`src/rtl/bp_pkg.sv`:
```
// Shared types and helpers for the dynamic branch predictor: indexing modes,
// saturating-counter arithmetic and the BTB entry layout.
package bp_pkg;

    localparam int unsigned MODE_BIMODAL = 0;
    localparam int unsigned MODE_GSHARE  = 1;

    localparam int unsigned CNT_MAX_BITS = 4;
    localparam int unsigned BP_XLEN      = 32;

    typedef logic [CNT_MAX_BITS-1:0] cnt_t;

    // Weakly-not-taken value for a counter of the given width
    function automatic cnt_t cnt_reset_val(input int unsigned bits);
        return cnt_t'((1 << (bits - 1)) - 1);
    endfunction

    function automatic cnt_t cnt_max_val(input int unsigned bits);
        return cnt_t'((1 << bits) - 1);
    endfunction

    // Saturating step toward the resolved direction; never wraps
    function automatic cnt_t sat_update(input cnt_t cnt, input logic taken, input cnt_t max);
        cnt_t res;
        res = cnt;
        if (taken) begin
            if (cnt != max) res = cnt + cnt_t'(1);
        end else begin
            if (cnt != cnt_t'(0)) res = cnt - cnt_t'(1);
        end
        return res;
    endfunction

    typedef struct packed {
        logic               valid;
        logic [BP_XLEN-1:0] tag;
        logic [BP_XLEN-1:0] target;
    } btb_entry_t;

endpackage

```
`src/rtl/bp_btb.sv`:
```
// Direct-mapped branch target buffer: one combinational lookup port, one
// fill port and one invalidate port. A fill wins over an invalidate.
module bp_btb
    import bp_pkg::*;
#(
    parameter  int unsigned ENTRIES = 16,
    parameter  int unsigned XLEN    = 32,
    parameter  int unsigned TAG_W   = 26,
    localparam int unsigned IDX_W   = $clog2(ENTRIES)
) (
    input  logic             clk,
    input  logic             start,
    input  logic [IDX_W-1:0] rd_idx,
    input  logic [TAG_W-1:0] rd_tag,
    output logic             rd_hit_c,
    output logic [XLEN-1:0]  rd_target_c,
    input  logic             wr_en,
    input  logic [IDX_W-1:0] wr_idx,
    input  logic [TAG_W-1:0] wr_tag,
    input  logic [XLEN-1:0]  wr_target,
    input  logic             inv_en,
    input  logic [IDX_W-1:0] inv_idx
);

    btb_entry_t mem [ENTRIES];
    btb_entry_t rd_entry;
    btb_entry_t wr_entry;

    always_comb begin
        rd_entry    = mem[rd_idx];
        rd_hit_c    = rd_entry.valid && (rd_entry.tag == BP_XLEN'(rd_tag));
        rd_target_c = XLEN'(rd_entry.target);
    end

    always_comb begin
        wr_entry        = '0;
        wr_entry.valid  = 1'b1;
        wr_entry.tag    = BP_XLEN'(wr_tag);
        wr_entry.target = BP_XLEN'(wr_target);
    end

    always_ff @(posedge clk or posedge start) begin
        if (start) begin
            for (int unsigned i = 0; i < ENTRIES; i++) begin
                mem[i] <= '0;
            end
        end else if (wr_en) begin
            mem[wr_idx] <= wr_entry;
        end else if (inv_en) begin
            mem[inv_idx].valid <= 1'b0;
        end
    end

endmodule

```
`src/rtl/branch_predictor_unit.sv`:
```
// Dynamic branch predictor: saturating-counter BHT (bimodal or gshare
// indexed) plus BTB, trained non-speculatively from the execute stage.
module branch_predictor_unit
    import bp_pkg::*;
#(
    parameter int unsigned XLEN        = 32,
    parameter int unsigned BHT_ENTRIES = 64,
    parameter int unsigned BTB_ENTRIES = 16,
    parameter int unsigned CNT_BITS    = 2,
    parameter int unsigned GHR_BITS    = 6,
    parameter int unsigned MODE        = MODE_BIMODAL
) (
    input  logic                clk,
    input  logic                start,
    input  logic [XLEN-1:0]     if_pc,
    output logic                pred_taken,
    output logic [XLEN-1:0]     pred_next,
    output logic [GHR_BITS-1:0] pred_ghr,
    input  logic                ex_valid,
    input  logic                ex_is_branch,
    input  logic [XLEN-1:0]     ex_pc,
    input  logic                ex_taken,
    input  logic [XLEN-1:0]     ex_target,
    input  logic [XLEN-1:0]     ex_pred_next,
    input  logic [GHR_BITS-1:0] ex_ghr,
    output logic                mispredict,
    output logic [XLEN-1:0]     redirect_pc,
    output logic [31:0]         branch_count,
    output logic [31:0]         mispredict_count
);

    localparam int unsigned BIDX_W    = $clog2(BHT_ENTRIES);
    localparam int unsigned BTB_IDX_W = $clog2(BTB_ENTRIES);
    localparam int unsigned TAG_W     = XLEN - BTB_IDX_W - 2;

    localparam logic [CNT_BITS-1:0] CNT_RESET = CNT_BITS'(cnt_reset_val(CNT_BITS));
    localparam cnt_t                CNT_MAX   = cnt_max_val(CNT_BITS);

    logic [CNT_BITS-1:0] bht [BHT_ENTRIES];
    logic [GHR_BITS-1:0] ghr;

    logic [BIDX_W-1:0]   if_hist;
    logic [BIDX_W-1:0]   ex_hist;
    logic [BIDX_W-1:0]   if_bidx;
    logic [BIDX_W-1:0]   ex_bidx;
    logic [CNT_BITS-1:0] if_cnt;

    logic                btb_hit;
    logic [XLEN-1:0]     btb_target;
    logic                btb_wr;
    logic                btb_inv;

    logic [XLEN-1:0]     ex_seq_pc;
    logic [XLEN-1:0]     actual_next;
    logic                train;

    // History folding only applies in gshare mode; bimodal ignores it
    always_comb begin
        if_hist = '0;
        ex_hist = '0;
        if (MODE == MODE_GSHARE) begin
            if_hist = BIDX_W'(ghr);
            ex_hist = BIDX_W'(ex_ghr);
        end
        if_bidx = if_pc[BIDX_W+1:2] ^ if_hist;
        ex_bidx = ex_pc[BIDX_W+1:2] ^ ex_hist;
        if_cnt  = bht[if_bidx];
    end

    always_comb begin
        pred_taken = if_cnt[CNT_BITS-1] & btb_hit;
        pred_next  = pred_taken ? btb_target : (if_pc + XLEN'(4));
        pred_ghr   = ghr;
    end

    // Resolution compares the real successor with what fetch actually followed
    always_comb begin
        ex_seq_pc   = ex_pc + XLEN'(4);
        actual_next = (ex_is_branch & ex_taken) ? ex_target : ex_seq_pc;
        mispredict  = ex_valid & (actual_next != ex_pred_next);
        redirect_pc = ex_valid ? actual_next : '0;
        train       = ex_valid & ex_is_branch;
        btb_wr      = train & ex_taken;
        btb_inv     = ex_valid & ~ex_is_branch & (ex_pred_next != ex_seq_pc);
    end

    always_ff @(posedge clk or posedge start) begin
        if (start) begin
            for (int unsigned i = 0; i < BHT_ENTRIES; i++) begin
                bht[i] <= CNT_RESET;
            end
        end else if (train) begin
            bht[ex_bidx] <= CNT_BITS'(sat_update(cnt_t'(bht[ex_bidx]), ex_taken, CNT_MAX));
        end
    end

    always_ff @(posedge clk or posedge start) begin
        if (start) begin
            ghr <= '0;
        end else if (train) begin
            ghr <= GHR_BITS'({ghr, ex_taken});
        end
    end

    always_ff @(posedge clk or posedge start) begin
        if (start) begin
            branch_count     <= '0;
            mispredict_count <= '0;
        end else begin
            branch_count     <= branch_count + 32'(train);
            mispredict_count <= mispredict_count + 32'(mispredict);
        end
    end

    bp_btb #(
        .ENTRIES (BTB_ENTRIES),
        .XLEN    (XLEN),
        .TAG_W   (TAG_W)
    ) u_btb (
        .clk         (clk),
        .start       (start),
        .rd_idx      (if_pc[BTB_IDX_W+1:2]),
        .rd_tag      (if_pc[XLEN-1:BTB_IDX_W+2]),
        .rd_hit_c    (btb_hit),
        .rd_target_c (btb_target),
        .wr_en       (btb_wr),
        .wr_idx      (ex_pc[BTB_IDX_W+1:2]),
        .wr_tag      (ex_pc[XLEN-1:BTB_IDX_W+2]),
        .wr_target   (ex_target),
        .inv_en      (btb_inv),
        .inv_idx     (ex_pc[BTB_IDX_W+1:2])
    );

endmodule

```
`config.mk`:
```
export PLATFORM = ihp-sg13g2
export DESIGN_NAME = branch_predictor_unit
export DESIGN_NICKNAME = d
export VERILOG_FILES = /design/src/rtl/bp_pkg.sv /design/src/rtl/bp_btb.sv /design/src/rtl/branch_predictor_unit.sv
export SDC_FILE = /design/constraint.sdc
export NUM_CORES = 2
export LEC_CHECK = 0
export BUFFER_PORTS_ARGS = -buffer_cell sg13g2_buf_2
export CAP_MARGIN = 20
export CORE_ASPECT_RATIO = 1.2
export CORE_MARGIN = 30
export CORE_UTILIZATION = 55
export DETAILED_ROUTE_END_ITERATION = 8
export GPL_TIMING_DRIVEN = 0
export PLACE_DENSITY = 0.75
export SLEW_MARGIN = 25
export SYNTH_ARGS = -nofsm -noshare
export SYNTH_HDL_FRONTEND = slang
export SYNTH_SLANG_ARGS = --single-unit
```
`constraint.sdc`:
```
create_clock -name clk -period 54.6 [get_ports clk]
set_input_delay 2.73 -clock clk [delete_from_list [all_inputs] [get_ports clk]]
set_output_delay 2.73 -clock clk [all_outputs]
set_load 0.02 [all_outputs]
```
==> flow_metrics.env <==
export IMPL_outcome="finished with violations"
export IMPL_failed_checks="max-fanout violations"
export IMPL_grtUsageTotal_pct=13.8
export IMPL_boundaryPins=275
export IMPL_routabilityCongestion=0.561
export IMPL_slew_headroom_pct=67.5
export IMPL_grt_pass1_vias=40000
export IMPL_final_instance_count_excl_fill=4989
export IMPL_cts_sinks=1142
export IMPL_final_max_slew_viol_count=0
export IMPL_timing_hold_violations_final=0
export IMPL_tritoncts="built"
export IMPL_worst_slew_pin_slew_ns=0.816
export IMPL_r2r_setup_slack_ns=51.97
export IMPL_synth_avg_cell_area_um2=25.5
export IMPL_core_area_mm2=0.187
export IMPL_r2r_start="branch_count[0]"
export IMPL_rows=125
export IMPL_syn_inst=4068
export IMPL_hold_crit_start="branch_count[31]"
export IMPL_static_leakage_power_uw=5.25
export IMPL_worst_setup_path_end_kind="output pin"
export IMPL_finalSetupViolations=0
export IMPL_grt_first_pass_wirelength_um=371000
export IMPL_postCtsSetupRepairBufs=0
export IMPL_dpl_worst_slack_ns=44.16
export IMPL_crit_fanout=8
export IMPL_drv_cap=0
export IMPL_num_tapcells=0
export IMPL_drt_iter0_markers=3391
export IMPL_nNetsFinal=5110
export IMPL_final_setup_skew_ns=0.0124
export IMPL_postSynthNetCount=4207
export IMPL_hold_end="branch_count[31]"
export IMPL_portBuffers=169
export IMPL_period_needed_ns=10.44
export IMPL_achievable_frequency_ghz=0.0958
export IMPL_cts_hold_repair_buffers=0
export IMPL_post_synthesis_to_final_layout_area_growth_pct=14.4
export IMPL_num_vias=39300
export IMPL_drive_above_1_share_pct=10.7
export IMPL_clk_transition_reported_paths_ns=0.02
export IMPL_fanout_violations=1
export IMPL_routed_wl_um=269000
export IMPL_crit_reg2reg_capture="branch_count[31]"
export IMPL_number_of_antenna_violations_at_the_first_check_in_global_routing=7
export IMPL_grt_start_max_net_pins=17
export IMPL_gr_total_overflow=0
export IMPL_dp_cells=4777
export IMPL_final_cell_mix="sg13g2_dfrbpq_1 (1142), sg13g2_mux2_1 (1107), sg13g2_buf_1 (899)"
export IMPL_die_width_um=456
export IMPL_timing_worst_setup_path_type="primary input to output pin"
export IMPL_detailed_place_hpwl_um=212000
export IMPL_timing_critical_path_from_type="primary input"
export IMPL_number_of_nets_still_failing_antenna_checks_after_routing=0
export IMPL_grt_setup_unrepaired="no"
export IMPL_clock_tree_buffer_depth=4
export IMPL_total_power_uw=2370
export IMPL_clk_insertion_delay_late_ns=0.42
export IMPL_die_area_mm2=0.244
export IMPL_floorplan_initialDensity_pct=55.4
export IMPL_place_area_mm2=0.109
export IMPL_layout_setup_ws_ns=44.16
export IMPL_yosysSeqAreaShare_pct=54.0
export IMPL_root_buffer_master="sg13g2_buf_16"
export IMPL_synth_cell_type_count=36
export IMPL_cp_arrival_ns=7.71
export IMPL_number_of_cells_on_the_worst_reg_to_reg_path=13
export IMPL_route_detailed_wl_per_inst_um=53.9
export IMPL_count_of_state_elements_after_synthesis=1142
export IMPL_timing_hold_worst_path_depth=1
export IMPL_htreeDepth=5
export IMPL_cts_resized=0
export IMPL_period_share_pct=19.1
export IMPL_post_route_drc_count=0
export IMPL_detail_route_first_pass_iterations=5
export IMPL_synth_area_mm2=0.104
export IMPL_stdcell_area_mm2=0.118
export IMPL_power_ir_vdd_worst_v=0.000616
export IMPL_crit_required_ns=51.87
export IMPL_power_density_mw_per_mm2=20.0
export IMPL_setup_tns_ns=0
export IMPL_final_common_cell="sg13g2_dfrbpq_1"
export IMPL_viasPerCell=7.88
export IMPL_hold_path_class="flop to flop"
export IMPL_cts_made_buffers=192
export IMPL_synth_warnings=1
export IMPL_die_y_um=535
-- stage by stage --
stage                     util (%)  hold slack (ns)
final                         63.4            0.283
after global routing          63.4            0.306
after CTS                     63.4            0.291
after detailed placement      58.3            0.280
after global placement        56.2            0.269
after floorplan                  -            0.281
-- synth_stat cells, drive strengths merged --
cell | number | share of area [%]
dfrbpq | 1142 | 54
mux2 | 1107 | 19
buf | 507 | 4.2
mux4 | 354 | 13
nor2 | 169 | 1.2
xnor2 | 145 | 2.0
nand2 | 78 | 0.55
nand4 | 68 | 0.71
nand3 | 66 | 0.58
a21oi | 58 | 0.51
nor3 | 53 | 0.48
xor2 | 47 | 0.66
o21ai | 45 | 0.39
and2 | 40 | 0.35
inv | 39 | 0.20
nand2b | 36 | 0.32
and4 | 24 | 0.34
nor4 | 18 | 0.23
nor2b | 14 | 0.12
a22oi | 11 | 0.12
or2 | 10 | 0.088
a21o | 9 | 0.11
and3 | 8 | 0.098
a221oi | 7 | 0.098
nand3b | 5 | 0.061
or4 | 5 | 0.070
or3 | 3 | 0.037
-- metal layers --
metal | vias up | global-route usage, % | wire [µm] | part of all wire, %
Metal1 | 17900 | - | - | -
Metal2 | 19600 | 31.9 | 128000 | 47
Metal3 | 1656 | 22.7 | 123000 | 46
Metal4 | 105 | 1.46 | 17300 | 6.4
Metal5 | - | 0.163 | 1450 | 0.54
-- registers in the layout, indices dropped and copies added, names as in the netlist --
name / cells
u_btb.mem: 944
mispredict_count: 32
pred_ghr: 6
bht: 128
branch_count: 32
-- final cells by class --
| cell class | count | area [µm²] |
|---|---|---|
| inverters | 39 | 212 |
| multi-input cells | 2380 | 43000 |
| flip-flops and latches | 1142 | 55900 |
| repair buffers | 709 | 5450 |
| diodes | 4 | 21.8 |
| clock inverters | 1 | 7.26 |
| fillers | 8071 | 68500 |
| clock buffers | 207 | 9390 |
| plain buffers | 507 | 4360 |
-- where the power goes --
group          internal (µW)  total [µW]  switching, µW
clock                    551         824            269
combinational            120         228            107
sequential              1280        1320           39.7
total                   1950        2370            416
-- worst max-delay path, stage by stage --
cell,delay (ns)
sg13g2_buf_16,0.05
sg13g2_buf_1,0.35
sg13g2_buf_4,0.26
sg13g2_buf_1,0.44
sg13g2_buf_8,0.22
sg13g2_buf_1,0.57
sg13g2_buf_4,0.30
sg13g2_buf_1,0.46
sg13g2_mux4_1,0.35
sg13g2_mux4_1,0.24
sg13g2_xnor2_1,0.14
sg13g2_nand4_1,0.12
sg13g2_nor4_1,0.14
sg13g2_nor2b_1,0.25
sg13g2_buf_2,0.19
sg13g2_buf_4,0.15
sg13g2_buf_1,0.27
sg13g2_mux2_1,0.28
sg13g2_buf_2,0.13
-- how the worst max path moves through the flow --
stage,to,slack (ns),from
2_1_floorplan,bht[0],32.55,start
3_3_place_gp,u_btb.mem[243],24.92,start
3_5_place_dp,pred_next[3],44.16,if_pc[2]
4_1_cts,pred_next[3],44.17,if_pc[2]
5_1_grt,pred_next[3],43.94,if_pc[2]
6_report,pred_next[3],44.16,if_pc[2]
-- cells by family after synthesis --
logic type                Yosys count  synth area share, %
AOI/OAI and AO/OA                 130                 1.23
buffers and inverters             546                 4.42
muxes                            1461                 32.4
DFF                              1142                 54.0
and+or+nand+nor                   597                 5.22
xor gates and xnor gates          192                 2.69
Power figures use the tool's default switching activity.
